===== src/rtl/uart_pkg.sv =====
// Shared types and constants for the UART receive path.
// Latency: n/a (declarations only).
// Backpressure: n/a.
package uart_pkg;

  // Receiver frame-tracking states.
  typedef enum logic [2:0] {
    IDLE   = 3'd0,
    START  = 3'd1,
    DATA   = 3'd2,
    PARITY = 3'd3,
    STOP   = 3'd4,
    DONE   = 3'd5
  } rx_state_e;

  // Supported oversampling ratios.
  localparam int unsigned PRESCALE_8  = 8;
  localparam int unsigned PRESCALE_16 = 16;
  localparam int unsigned PRESCALE_32 = 32;

  // Parity type encoding on par_typ.
  localparam logic PAR_EVEN = 1'b0;
  localparam logic PAR_ODD  = 1'b1;

endpackage


===== src/rtl/uart_rx_sampler.sv =====
// Mid-bit 3-sample majority voter for the oversampled serial line.
// Latency: sampled_bit is valid from edge_cnt = prescale/2+2 of the current bit.
// Backpressure: none; samples every bit period unconditionally.
// Ports: clk/reset (async active-low); rx_s synchronized line; edge_cnt
//        position within the bit; prescale latched ratio; sampled_bit vote.
module uart_rx_sampler #(
  parameter int PRESCALE_WIDTH = 6
) (
  input  logic                      clk,
  input  logic                      reset,
  input  logic                      rx_s,
  input  logic [PRESCALE_WIDTH-1:0] edge_cnt,
  input  logic [PRESCALE_WIDTH-1:0] prescale,
  output logic                      sampled_bit
);

  localparam logic [PRESCALE_WIDTH-1:0] ONE = 1;

  logic [PRESCALE_WIDTH-1:0] half;
  logic [2:0]                smp_q, smp_d;

  always_comb begin
    half  = prescale >> 1;
    smp_d = smp_q;
    // Three consecutive samples centred on the middle of the bit.
    if (edge_cnt == half - ONE) smp_d[0] = rx_s;
    if (edge_cnt == half)       smp_d[1] = rx_s;
    if (edge_cnt == half + ONE) smp_d[2] = rx_s;
  end

  always_ff @(posedge clk or negedge reset) begin
    if (!reset) smp_q <= 3'b111;
    else        smp_q <= smp_d;
  end

  assign sampled_bit = (smp_q[0] & smp_q[1]) | (smp_q[0] & smp_q[2]) | (smp_q[1] & smp_q[2]);

endmodule


===== src/rtl/uart_rx.sv =====
// UART receiver: start detect, LSB-first data recovery, optional parity, one stop bit.
// Latency: data_valid (1+FRAME_WIDTH+par_en+1)*prescale+1 clk after the synchronized line falls.
// Backpressure: none; p_data/data_valid and error strobes are one-cycle pulses the consumer must take.
// Ports: clk, reset (async active-low); rx_in serial line; prescale/par_en/par_typ
//        frame config (latched in IDLE); p_data, data_valid, par_err, stp_err results.
module uart_rx
  import uart_pkg::*;
#(
  parameter int FRAME_WIDTH    = 8,
  parameter int PRESCALE_WIDTH = 6
) (
  input  logic                      clk,
  input  logic                      reset,
  input  logic                      rx_in,
  input  logic [PRESCALE_WIDTH-1:0] prescale,
  input  logic                      par_en,
  input  logic                      par_typ,
  output logic [FRAME_WIDTH-1:0]    p_data,
  output logic                      data_valid,
  output logic                      par_err,
  output logic                      stp_err
);

  localparam int                        BW       = $clog2(FRAME_WIDTH);
  localparam logic [BW-1:0]             LAST_BIT = BW'(FRAME_WIDTH - 1);
  localparam logic [PRESCALE_WIDTH-1:0] ONE      = 1;

  rx_state_e                 state_q, state_d;
  logic [1:0]                sync_q, sync_d;
  logic [PRESCALE_WIDTH-1:0] edge_cnt_q, edge_cnt_d;
  logic [PRESCALE_WIDTH-1:0] prescale_q, prescale_d;
  logic [BW-1:0]             bit_cnt_q, bit_cnt_d;
  logic                      par_en_q, par_en_d;
  logic                      par_typ_q, par_typ_d;
  logic [FRAME_WIDTH-1:0]    shift_q, shift_d;
  logic [FRAME_WIDTH-1:0]    p_data_q, p_data_d;
  logic                      par_flag_q, par_flag_d;
  logic                      stp_flag_q, stp_flag_d;
  logic                      brk_q, brk_d;
  logic                      data_valid_q, data_valid_d;
  logic                      par_err_q, par_err_d;
  logic                      stp_err_q, stp_err_d;

  logic rx_s;
  logic bit_end;
  logic sampled_bit;

  assign rx_s    = sync_q[1];
  assign bit_end = (edge_cnt_q == prescale_q - ONE);

  uart_rx_sampler #(
    .PRESCALE_WIDTH(PRESCALE_WIDTH)
  ) u_sampler (
    .clk        (clk),
    .reset      (reset),
    .rx_s       (rx_s),
    .edge_cnt   (edge_cnt_q),
    .prescale   (prescale_q),
    .sampled_bit(sampled_bit)
  );

  always_comb begin
    sync_d       = {sync_q[0], rx_in};
    state_d      = state_q;
    edge_cnt_d   = bit_end ? '0 : edge_cnt_q + ONE;
    prescale_d   = prescale_q;
    bit_cnt_d    = bit_cnt_q;
    par_en_d     = par_en_q;
    par_typ_d    = par_typ_q;
    shift_d      = shift_q;
    p_data_d     = p_data_q;
    par_flag_d   = par_flag_q;
    stp_flag_d   = stp_flag_q;
    brk_d        = brk_q;
    data_valid_d = 1'b0;
    par_err_d    = 1'b0;
    stp_err_d    = 1'b0;

    case (state_q)
      IDLE: begin
        edge_cnt_d = '0;
        bit_cnt_d  = '0;
        // After a framing error the line must return high before a new start is armed.
        if (rx_s) brk_d = 1'b0;
        if (!rx_s && !brk_q) begin
          state_d    = START;
          edge_cnt_d = ONE;
          prescale_d = prescale;
          par_en_d   = par_en;
          par_typ_d  = par_typ;
          par_flag_d = 1'b0;
          stp_flag_d = 1'b0;
        end
      end
      START: begin
        if (bit_end) state_d = sampled_bit ? IDLE : DATA;
      end
      DATA: begin
        if (bit_end) begin
          shift_d   = {sampled_bit, shift_q[FRAME_WIDTH-1:1]};
          bit_cnt_d = bit_cnt_q + 1'b1;
          if (bit_cnt_q == LAST_BIT) begin
            bit_cnt_d = '0;
            state_d   = par_en_q ? PARITY : STOP;
          end
        end
      end
      PARITY: begin
        if (bit_end) begin
          par_flag_d = (^shift_q) ^ sampled_bit ^ (par_typ_q == PAR_ODD);
          state_d    = STOP;
        end
      end
      STOP: begin
        if (bit_end) begin
          stp_flag_d = ~sampled_bit;
          brk_d      = ~sampled_bit;
          state_d    = DONE;
        end
      end
      DONE: begin
        par_err_d  = par_flag_q;
        stp_err_d  = stp_flag_q;
        edge_cnt_d = '0;
        if (!par_flag_q && !stp_flag_q) begin
          data_valid_d = 1'b1;
          p_data_d     = shift_q;
        end
        // This cycle is edge 0 of a back-to-back start bit when the line is already low.
        if (!rx_s && !stp_flag_q) begin
          state_d    = START;
          edge_cnt_d = ONE;
          par_flag_d = 1'b0;
          stp_flag_d = 1'b0;
        end else begin
          state_d = IDLE;
        end
      end
      default: begin
        state_d    = IDLE;
        edge_cnt_d = '0;
      end
    endcase
  end

  always_ff @(posedge clk or negedge reset) begin
    if (!reset) begin
      state_q      <= IDLE;
      sync_q       <= 2'b11;
      edge_cnt_q   <= '0;
      prescale_q   <= PRESCALE_WIDTH'(PRESCALE_16);
      bit_cnt_q    <= '0;
      par_en_q     <= 1'b0;
      par_typ_q    <= 1'b0;
      shift_q      <= '0;
      p_data_q     <= '0;
      par_flag_q   <= 1'b0;
      stp_flag_q   <= 1'b0;
      brk_q        <= 1'b0;
      data_valid_q <= 1'b0;
      par_err_q    <= 1'b0;
      stp_err_q    <= 1'b0;
    end else begin
      state_q      <= state_d;
      sync_q       <= sync_d;
      edge_cnt_q   <= edge_cnt_d;
      prescale_q   <= prescale_d;
      bit_cnt_q    <= bit_cnt_d;
      par_en_q     <= par_en_d;
      par_typ_q    <= par_typ_d;
      shift_q      <= shift_d;
      p_data_q     <= p_data_d;
      par_flag_q   <= par_flag_d;
      stp_flag_q   <= stp_flag_d;
      brk_q        <= brk_d;
      data_valid_q <= data_valid_d;
      par_err_q    <= par_err_d;
      stp_err_q    <= stp_err_d;
    end
  end

  assign p_data     = p_data_q;
  assign data_valid = data_valid_q;
  assign par_err    = par_err_q;
  assign stp_err    = stp_err_q;

endmodule


===== config.mk =====
export PLATFORM = asap7
export DESIGN_NAME = uart_rx
export DESIGN_NICKNAME = d
export VERILOG_FILES = /design/src/rtl/uart_pkg.sv /design/src/rtl/uart_rx_sampler.sv /design/src/rtl/uart_rx.sv
export SDC_FILE = /design/constraint.sdc
export NUM_CORES = 1
export LEC_CHECK = 0
export BUFFER_PORTS_ARGS = -buffer_cell BUFx2_ASAP7_75t_R
export CAP_MARGIN = 25
export CORE_MARGIN = 1
export CORE_UTILIZATION = 54
export CORNER = TC
export CTS_CLUSTER_DIAMETER = 15
export CTS_CLUSTER_SIZE = 8
export DETAILED_ROUTE_END_ITERATION = 16
export MAX_ROUTING_LAYER = M5
export PLACE_DENSITY = 0.75
export SLEW_MARGIN = 10
export SYNTH_ARGS = -nofsm -noshare
export SYNTH_HDL_FRONTEND = slang
export SYNTH_HIERARCHICAL = 1
export SYNTH_MINIMUM_KEEP_SIZE = 0
export SYNTH_SLANG_ARGS = --single-unit

===== constraint.sdc =====
# times in ps, capacitances in fF
create_clock -name clk -period 560 [get_ports clk]
set_input_delay 0 -clock clk [delete_from_list [all_inputs] [get_ports clk]]
set_output_delay 0 -clock clk [all_outputs]
set_load 10 [all_outputs]

==> results of run 1 <==
==> critical path, cell delays in order, from the launching register on <==
cell and delay (ps):
DFFASRHQNx1 86, INVx2 37, OR4x1 47, AO31x2 24, AOI221x1 75, AND5x1 57, OR3x1 18
==> state kept, by name, indices dropped and copies added (netlist names) <==
name,count
p_data,8
shift_q,8
edge_cnt_q,6
prescale_q,6
bit_cnt_q,3
state_q,3
u_sampler/smp_q,3
sync_q,2
brk_q,1
data_valid,1
par_en_q,1
par_err,1
par_flag_q,1
par_typ_q,1
stp_err,1
stp_flag_q,1
==> per-layer routing <==
metal	track usage, %	up-vias	wire length [um]	share of wire [%]
M6	-	0	0	0
M7	-	-	0	0
M4	2.21	12	57	8.2
M2	19.2	1576	277	40
M1	-	1120	-	-
M5	1.67	0	11	1.6
M3	15.5	113	352	51
==> path summary, 6_finish.rpt <==
kind / cells after the start / slack [ps] / endpoint / from
min reg2reg: 1 / 45 / sync_q[1]$_DFF_PN1_ / sync_q[0]$_DFF_PN1_
max: 6 / 200 / bit_cnt_q[1]$_DFFE_PN0P_ / prescale_q[1]$_DFFE_PN0P_
min in group clk: 5 / 3 / par_typ_q$_DFFE_PN0P_ / par_typ
min: 5 / -0.9 / p_data[4]$_DFFE_PN0P_ / reset
max reg2reg: 6 / 200 / bit_cnt_q[1]$_DFFE_PN0P_ / prescale_q[1]$_DFFE_PN0P_
max in group asynchronous: 5 / 491 / prescale_q[4]$_DFFE_PN1P_ / reset
==> synth_stat cells (all sizes together), types with 3 or more instances <==
library cell,instances
OA21,14
BUF,10
AND3,15
OR4,8
XOR2,8
NOR2,15
AND4,8
OR2,5
NAND2,21
OR3,13
AOI21,11
AND5,3
INV,43
DFFASRHQN,47
OAI21,3
XNOR2,17
AO21,20
AND2,14
OR5,3
==> through the flow <==
| step | total power, mW | hold WS [ps] | std cells |
|---|---|---|---|
| after floorplan | 0.453 | -26.7 | 339 |
| after global placement | 0.480 | 5.55 | 415 |
| after detailed placement | 0.483 | 5.51 | 415 |
| after CTS | 0.542 | 0.399 | 457 |
| after global routing | 0.563 | 0.683 | 457 |
| final | 0.543 | -0.911 | 457 |
==> cells by family (layout without fill, tap and decap cells) <==
kind of cell / count (synthesis) / count (layout) / share of synthesized area, %
buffers and inverters: 53 / 107 / 7.09
AO/OA/AOI/OAI: 58 / 58 / 15.6
XOR/XNOR: 25 / 25 / 9.73
other: 2 / 47 / 0.209
AND/OR/NAND/NOR: 108 / 108 / 24.6
flip-flops: 47 / 47 / 42.5
adder cells (fa/ha/maj): 1 / 1 / 0.313
==> where the power goes <==
group          switching (mW)  leakage (nW)  internal (mW)
combinational           0.169          26.7          0.162
sequential             0.0391          7.21          0.125
clock                  0.0350         0.662         0.0122
==> timing repair <==
action                                  in CTS  in global routing
endpoints found under the hold margin       32                  0
hold buffers                                34                  0
endpoints found under the setup margin       0                  0
==> cell type report <==
type / instances / area, um2
clock inverter: 3 / 0.481
clock buffer: 5 / 0.365
sequential: 47 / 17.8
multi-input combinational: 192 / 21.1
timing repair buffer: 56 / 4.10
tie: 47 / 2.06
tap: 64 / 1.87
fill: 401 / 25.9
inverter: 43 / 1.98
==> run summary, run 1 <==
Status: complete, but fails checks
Failing checks: negative hold slack
Synth Register Bits: 47
Detailed Route WL: 697 um
Final Hold Slack: -0.911 ps
Synthesized area: 41.9 um2
Root Buffer: BUFx2
Final Hold Fails: 2
DR vias/cell: 6.17
Fin. max-slew vios: 0
Most used flip-flop cell after synthesis: DFFASRHQNx1
Commonest non-fill, non-tap cells in the layout: BUFx2, DFFASRHQNx1, TIEHIx1
Worst Setup End Kind: flop
Detailed-route via count: 2821
Post-CTS Setup Inserts: 0
Max-cap violation count: 0
Die W: 10.8 um
Setup Skew: 7.60 ps
Initial DRC Count: 50
Synth cell types: 44
PortBufs: 21
Routed len/inst: 1.53 um
Pre-Repair DR Iteration Count: 3
Crit-path max FO: 13
Cell count after synthesis: 294
DRC viols: 0
Worst-path clk slew: 51 ps
RSZ-0062 raised after global routing: no
Slew HR: 50.5%
Antenna Nets Post-Route: 0
Syn avg cell area: 0.143 um2
Final GP Congestion: 0.537
Num ports: 22
Placed Area: 46.4 um2
Synth-to-Final Area Change: 18.6%
Final period util: 64.4%
Min Tclk post-route: 360 ps
Core Region: 75.6 um2
Pre-CTS setup slack: 208 ps
First-pass GRT wire length: 1170 um
Slew @ Worst Pin: 158 ps
CTS Buffer Depth: 2
Clock Latency Late Sink: 61 ps
Peak supply drop: 2810 uV
CP startpoint kind: flop
Crit path DAT: 405 ps
Initial Util: 55.5%
Total gr overflow: 0
WS Path Type: flop to flop
Share of cells above drive strength 1: 35.1%
Leak Pwr: 34.6 nW
Setup violation total in the final timing report: 0
Total track usage: 10.3%
Chip height: 10.8 um
Fin worst setup slack: 200 ps
Pwr Density: 10900 nW/um2
Sequential area share after synthesis: 42.5%
# diodes: 0
Fin util: 65.8%
Biggest area consumer among synthesized cells: DFFASRHQNx1
Largest net degree at the start of global routing: 32
Number of instances resized during post-cts repair: 0
Hold crit path type: input port to async pin
Commonest non-fill, non-tap cell in the layout: BUFx2
Clock buffer count from CTS: 5
DP HPWL: 507 um
Final-stage net count: 403
Top-area cell type share of the netlist area: 42.5%
Cell area after layout: 49.7 um2
Die ar.: 117 um2
Vias in the first global route: 2546
CTS tree: done
Setup tns final: 0 ps
Leading post-synthesis cells by cell area: DFFASRHQNx1, XNOR2x2, NAND2x1, AO21x1, INVx1
WP data required: 605 ps
FMAX: 2.77 GHz
Ys Warns: 33
H-tree depth: 2
Row cnt: 32
Post-synth ARST share: 100%
CTS Sinks: 47
Power figures use the tool's default switching activity.
==> run 2, diff against run 1 <==
Clock period 560 ps to 360 ps, I/O delays scaled along.
==> run 2 against run 1 <==
The flow now finishes without violations. Non-clock buffer count rose by 7. Via count is 1.3% higher. Critical endpoint is now bit_cnt_q[2]$_DFFE_PN0P_. Design area increased by 1.2%. Highest routed layer unchanged. Critical path type unchanged. Combinational power rose by 60%. Setup slack got worse by 180 ps. Clock skew shrank 0.36 ps.
==> run summary, run 2 (synthesis results as in run 1) <==
WS Path Type: flop to flop (unchanged)
Final GP Congestion: 0.576 (was 0.537)
M4 routed WL: 57 um (unchanged)
H-tree depth: 2 (unchanged)
Core Region: 75.6 um2 (unchanged)
Largest net degree at the start of global routing: 30 (was 32)
Reg2reg setup slack: 24 ps (was 200 ps)
Peak supply drop: 4460 uV (was 2810 uV)
Clock Latency Late Sink: 59 ps (was 61 ps)
Pre-CTS setup slack: 32.4 ps (was 208 ps)
Clock buffer count from CTS: 5 (unchanged)
Status: finished clean (was complete, but fails checks)
CTS tree: done (unchanged)
Total gr overflow: 0 (unchanged)
Die W: 10.8 um (unchanged)
Detailed Route WL: 712 um (was 697 um)
Routed len/inst: 1.53 um (about the same)
DR vias/cell: 6.16 (was 6.17)
Vias in the first global route: 2667 (was 2546)
First-pass GRT wire length: 1190 um (was 1170 um)
Share of cells above drive strength 1: 36.3% (was 35.1%)
Row cnt: 32 (unchanged)
DP HPWL: 494 um (was 507 um)
PortBufs: 21 (unchanged)
Detailed-route via count: 2857 (was 2821)
Initial Util: 55.5% (unchanged)
Slew HR: 53.4% (was 50.5%)
Leak Pwr: 35.5 nW (was 34.6 nW)
Setup Skew: 7.24 ps (was 7.60 ps)
Commonest non-fill, non-tap cell in the layout: BUFx2 (unchanged)
Crit-path max FO: 13 (unchanged)
Fin worst setup slack: 23.7 ps (was 200 ps)
Chip height: 10.8 um (unchanged)
CTS Buffer Depth: 2 (unchanged)
Slew @ Worst Pin: 149 ps (was 158 ps)
Dpl cells: 421 (was 415)
Synth-to-Final Area Change: 20.0% (was 18.6%)
Min Tclk post-route: 336 ps (was 360 ps)
Filler cells: 404 (was 401)
Fin. max-slew vios: 0 (unchanged)
Root Buffer: BUFx2 (unchanged)
WL M2: 266 um (was 277 um)
Register area: 17.8 um2 (unchanged)
Total track usage: 10.5% (was 10.3%)
CP startpoint kind: flop (unchanged)
Worst Setup End Kind: flop (unchanged)
CTS Sinks: 47 (unchanged)
Antenna Nets Post-Route: 0 (unchanged)
Setup tns final: 0 ps (unchanged)
Final period util: 93.4% (was 64.4%)
WP data required: 404 ps (was 605 ps)
Die ar.: 117 um2 (unchanged)
Num ports: 22 (unchanged)
Final Hold Fails: 0 (was 2)
Commonest non-fill, non-tap cells in the layout: BUFx2, DFFASRHQNx1, TIEHIx1 (unchanged)
Multi-input logic area: 21.1 um2 (unchanged)
DR WL M3: 379 um (was 352 um)
RSZ-0062 raised after global routing: no (unchanged)
Final-stage net count: 410 (was 403)
Max-cap violation count: 0 (unchanged)
Pwr Density: 17000 nW/um2 (was 10900 nW/um2)
FMAX: 2.97 GHz (was 2.77 GHz)
# diodes: 0 (unchanged)
Pre-Repair DR Iteration Count: 4 (was 3)
Setup violation total in the final timing report: 0 (unchanged)
Hold crit path type: input port to flop (was input port to async pin)
Worst-path clk slew: 48 ps (was 51 ps)
Initial DRC Count: 49 (was 50)
Number of instances resized during post-cts repair: 0 (unchanged)
Post-route non-filler standard cell count: 464 (was 457)
DRC viols: 0 (unchanged)
Crit path DAT: 380 ps (was 405 ps)
-- run 2: layout make-up --
| class | count | share of cell area (%) |
|---|---|---|
| multi-input combinational | 192 | 41.9 |
| sequential | 47 | 35.4 |
| timing repair buffer | 63 | 9.33 |
| tie | 47 | 4.08 |
| inverter | 43 | 3.94 |
| tap | 64 | 3.71 |
| clock inverter | 3 | 0.956 |
| clock buffer | 5 | 0.724 |
-- run 2: worst max-delay path, cell delays in order, from the launching register on --
cell and delay [ps]:
DFFASRHQNx1 87, AND4x2 54, XNOR2x1 12, OR3x2 37
AO221x1 62, NAND3x1 35, AND3x2 32
-- run 2: layer usage --
| metal | global-route usage (%) | part of all wire [%] |
|---|---|---|
| M2 | 17.9 | 37 |
| M5 | 1.41 | 1.1 |
| M7 | - | 0 |
| M6 | - | 0 |
| M4 | 2.17 | 8.0 |
| M3 | 17.4 | 53 |
-- run 2: power breakdown --
group	leakage, nW	switching (mW)	internal, mW	total (mW)
Sequential	7.21	0.0558	0.195	0.250
Combinational	27.7	0.271	0.260	0.531
Clock	0.662	0.0556	0.0191	0.0748
Total	35.5	0.382	0.474	0.856
-- run 2: timing repair --
action                                 4_1_cts  5_1_grt
hold buffers                                35        0
setup buffers                                0        0
endpoints found under the hold margin       44        0
-- run 2: per-stage QoR --
step | power (mW) | utilization (%) | hold slack (ps) | instance area (um2)
floorplan | 0.705 | - | -26.7 | 43.9
global placement | 0.755 | 62.1 | 5.48 | 46.9
detailed placement | 0.760 | 62.1 | 5.50 | 46.9
CTS | 0.854 | 66.6 | 2.03 | 50.3
global route | 0.885 | 66.6 | 1.02 | 50.3
finish | 0.856 | 66.6 | 3.01 | 50.3
-- run 2: path summary, 6_finish.rpt --
path / startpoint / end / cells after the start
max in group asynchronous: reset / edge_cnt_q[5]$_DFF_PN0_ / 6
setup reg to reg: prescale_q[0]$_DFFE_PN0P_ / bit_cnt_q[2]$_DFFE_PN0P_ / 6
hold reg to reg: sync_q[0]$_DFF_PN1_ / sync_q[1]$_DFF_PN1_ / 1
min in group asynchronous: reset / shift_q[1]$_DFFE_PN0P_ / 6
setup / recovery: prescale_q[0]$_DFFE_PN0P_ / bit_cnt_q[2]$_DFFE_PN0P_ / 6
hold / removal: par_en / par_en_q$_DFFE_PN0P_ / 5
==> run 3, diff against run 2 <==
Settings changed: BUFFER_PORTS_ARGS -buffer_cell BUFx2_ASAP7_75t_R to not set, DONT_BUFFER_PORTS set to 1, PLACE_DENSITY 0.75 to 0.73.
==> run 3 against run 2 <==
Design area decreased by 1.7%. Power decreased by 1.5%. Setup slack got worse by 14 ps. Clock power decreased by 4.5%. Utilization decreased by 1.2 points. Register-to-register slack got worse by 14 ps. Critical path depth increased by 1.
==> run summary, run 3 (synthesis results as in run 1) <==
Clock Latency Late Sink: 58 ps (was 59 ps)
Setup tns final: 0 ps (unchanged)
Initial DRC Count: 98 (was 49)
CP max stage cell: DFFASRHQNx1 (unchanged)
Setup violation total in the final timing report: 0 (unchanged)
Worst-path clk slew: 46 ps (was 48 ps)
Num ports: 22 (unchanged)
Largest net degree at the start of global routing: 26 (was 30)
Commonest non-fill, non-tap cells in the layout: BUFx2, DFFASRHQNx1, TIEHIx1 (unchanged)
Share of cells above drive strength 1: 34.8% (was 36.3%)
Clock buffer count from CTS: 5 (unchanged)
Crit path DAT: 392 ps (was 380 ps)
Root Buffer: BUFx2 (unchanged)
CP startpoint kind: flop (unchanged)
CTS Sinks: 47 (unchanged)
Total gr overflow: 0 (unchanged)
Number of instances resized during post-cts repair: 0 (unchanged)
Row cnt: 32 (unchanged)
Crit path capture: u_sampler/smp_q[2]$_DFFE_PN1P_ (was bit_cnt_q[2]$_DFFE_PN0P_)
Reg2reg setup slack: 10 ps (was 24 ps)
DR vias/cell: 6.37 (was 6.16)
Final period util: 97.2% (was 93.4%)
CTS tree: done (unchanged)
Core Region: 75.6 um2 (unchanged)
Worst Reg-to-Reg Cells: 7 (was 6)
Total track usage: 10.7% (was 10.5%)
Final GP Congestion: 0.556 (was 0.576)
DRC viols: 0 (unchanged)
Slew HR: 53.2% (was 53.4%)
Die ar.: 117 um2 (unchanged)
Hold crit path type: input port to flop (unchanged)
Detailed-route via count: 2898 (was 2857)
Detailed Route WL: 727 um (was 712 um)
WS Path Type: flop to flop (unchanged)
RSZ-0062 raised after global routing: no (unchanged)
CP peak stage delay: 88 ps (was 87 ps)
Peak supply drop: 4310 uV (was 4460 uV)
DP HPWL: 468 um (was 494 um)
Status: finished clean (unchanged)
Antenna Nets Post-Route: 0 (unchanged)
Final-stage net count: 401 (was 410)
Commonest non-fill, non-tap cell in the layout: BUFx2 (unchanged)
Reg2reg start: prescale_q[2]$_DFFE_PN0P_ (was prescale_q[0]$_DFFE_PN0P_)
Min Tclk post-route: 350 ps (was 336 ps)
# diodes: 0 (unchanged)
H-tree depth: 2 (unchanged)
Dpl cells: 402 (was 421)
Post-route non-filler standard cell count: 455 (was 464)
Crit-path max FO: 10 (was 13)
Critical path startpoint: prescale_q[2]$_DFFE_PN0P_ (was prescale_q[0]$_DFFE_PN0P_)
CP Cell Sequence: INVx1 > AND4x2 > XNOR2x2 > OR3x1 > AO221x1 > NAND2x1 > OA21x2 (was AND4x2 > XNOR2x1 > OR3x2 > AO221x1 > NAND3x1 > AND3x2)
CTS Buffer Depth: 2 (unchanged)
Fin. max-slew vios: 0 (unchanged)
Leak Pwr: 34.5 nW (was 35.5 nW)
FMAX: 2.86 GHz (was 2.97 GHz)
Synth-to-Final Area Change: 17.9% (was 20.0%)
Pre-Repair DR Iteration Count: 3 (was 4)
Reg-to-Reg End: u_sampler/smp_q[2]$_DFFE_PN1P_ (was bit_cnt_q[2]$_DFFE_PN0P_)
Die W: 10.8 um (unchanged)
Final Hold Fails: 0 (unchanged)
Pwr Density: 17100 nW/um2 (was 17000 nW/um2)
PortBufs: 0 (was 21)
Routed len/inst: 1.60 um (was 1.53 um)
Slew @ Worst Pin: 150 ps (was 149 ps)
Worst Setup End Kind: flop (unchanged)
WP data required: 403 ps (was 404 ps)
Initial Util: 55.5% (unchanged)
Max-cap violation count: 0 (unchanged)
Chip height: 10.8 um (unchanged)
Setup Skew: 6.62 ps (was 7.24 ps)
First-pass GRT wire length: 1220 um (was 1190 um)
Vias in the first global route: 2604 (was 2667)
-- run 3: through the flow --
stage	setup slack (ps)	util, %	hold slack [ps]	area [um2]	power, mW
2_1_floorplan	45.0	-	-26.7	43.9	0.705
3_3_place_gp	27.1	60.3	-19.9	45.6	0.743
3_5_place_dp	21.2	60.3	-20.3	45.6	0.746
4_1_cts	11.6	65.4	2.26	49.5	0.842
5_1_grt	2.28	65.4	1.77	49.5	0.876
6_report	10.1	65.4	3.73	49.5	0.843
-- run 3: layout make-up --
class / count / area [um2]
clock buffer: 5 / 0.365
inverter: 43 / 1.98
tie: 47 / 2.06
tap: 64 / 1.87
timing repair buffer: 54 / 4.07
fill: 394 / 26.1
sequential: 47 / 17.8
multi-input combinational: 192 / 21.1
clock inverter: 3 / 0.233
-- run 3: repair_timing --
action / CTS / global route
hold endpoints to repair: 56 / 0
hold buffers: 45 / 0
endpoints found under the setup margin: 0 / 0
setup buffers: 0 / 0
-- run 3: critical path, delay by kind of cell (launching register included) --
kind	cells	cell delay (ps)
AND/OR/NAND/NOR	3	96
flip-flops	1	88
AO/OA/AOI/OAI	2	59
buffers and inverters	1	53
XOR/XNOR	1	37
-- run 3: how the worst min path moves through the flow --
stage                startpoint                   endpoint  depth (start not counted)
finish              prescale[2]  prescale_q[2]$_DFFE_PN0P_                          5
global route        prescale[2]  prescale_q[2]$_DFFE_PN0P_                          5
CTS                     par_typ      par_typ_q$_DFFE_PN0P_                          5
detailed placement        reset      p_data[4]$_DFFE_PN0P_                          0
global placement          reset      p_data[4]$_DFFE_PN0P_                          0
floorplan                 reset  prescale_q[4]$_DFFE_PN1P_                          0
-- run 3: layer usage --
layer  global-route usage, %  routed length, um  up-vias
M5                      1.37                  8        0
M7                         -                  0        -
M4                      2.50                 68       10
M3                      16.8                369      138
M6                         -                  0        0
M2                      19.2                281     1634
M1                         -                  -     1116
-- run 3: power breakdown --
group	internal, mW	total (mW)	switching, mW
Sequential	0.195	0.243	0.0479
Combinational	0.254	0.529	0.276
Clock	0.0180	0.0714	0.0533
Total	0.466	0.843	0.377
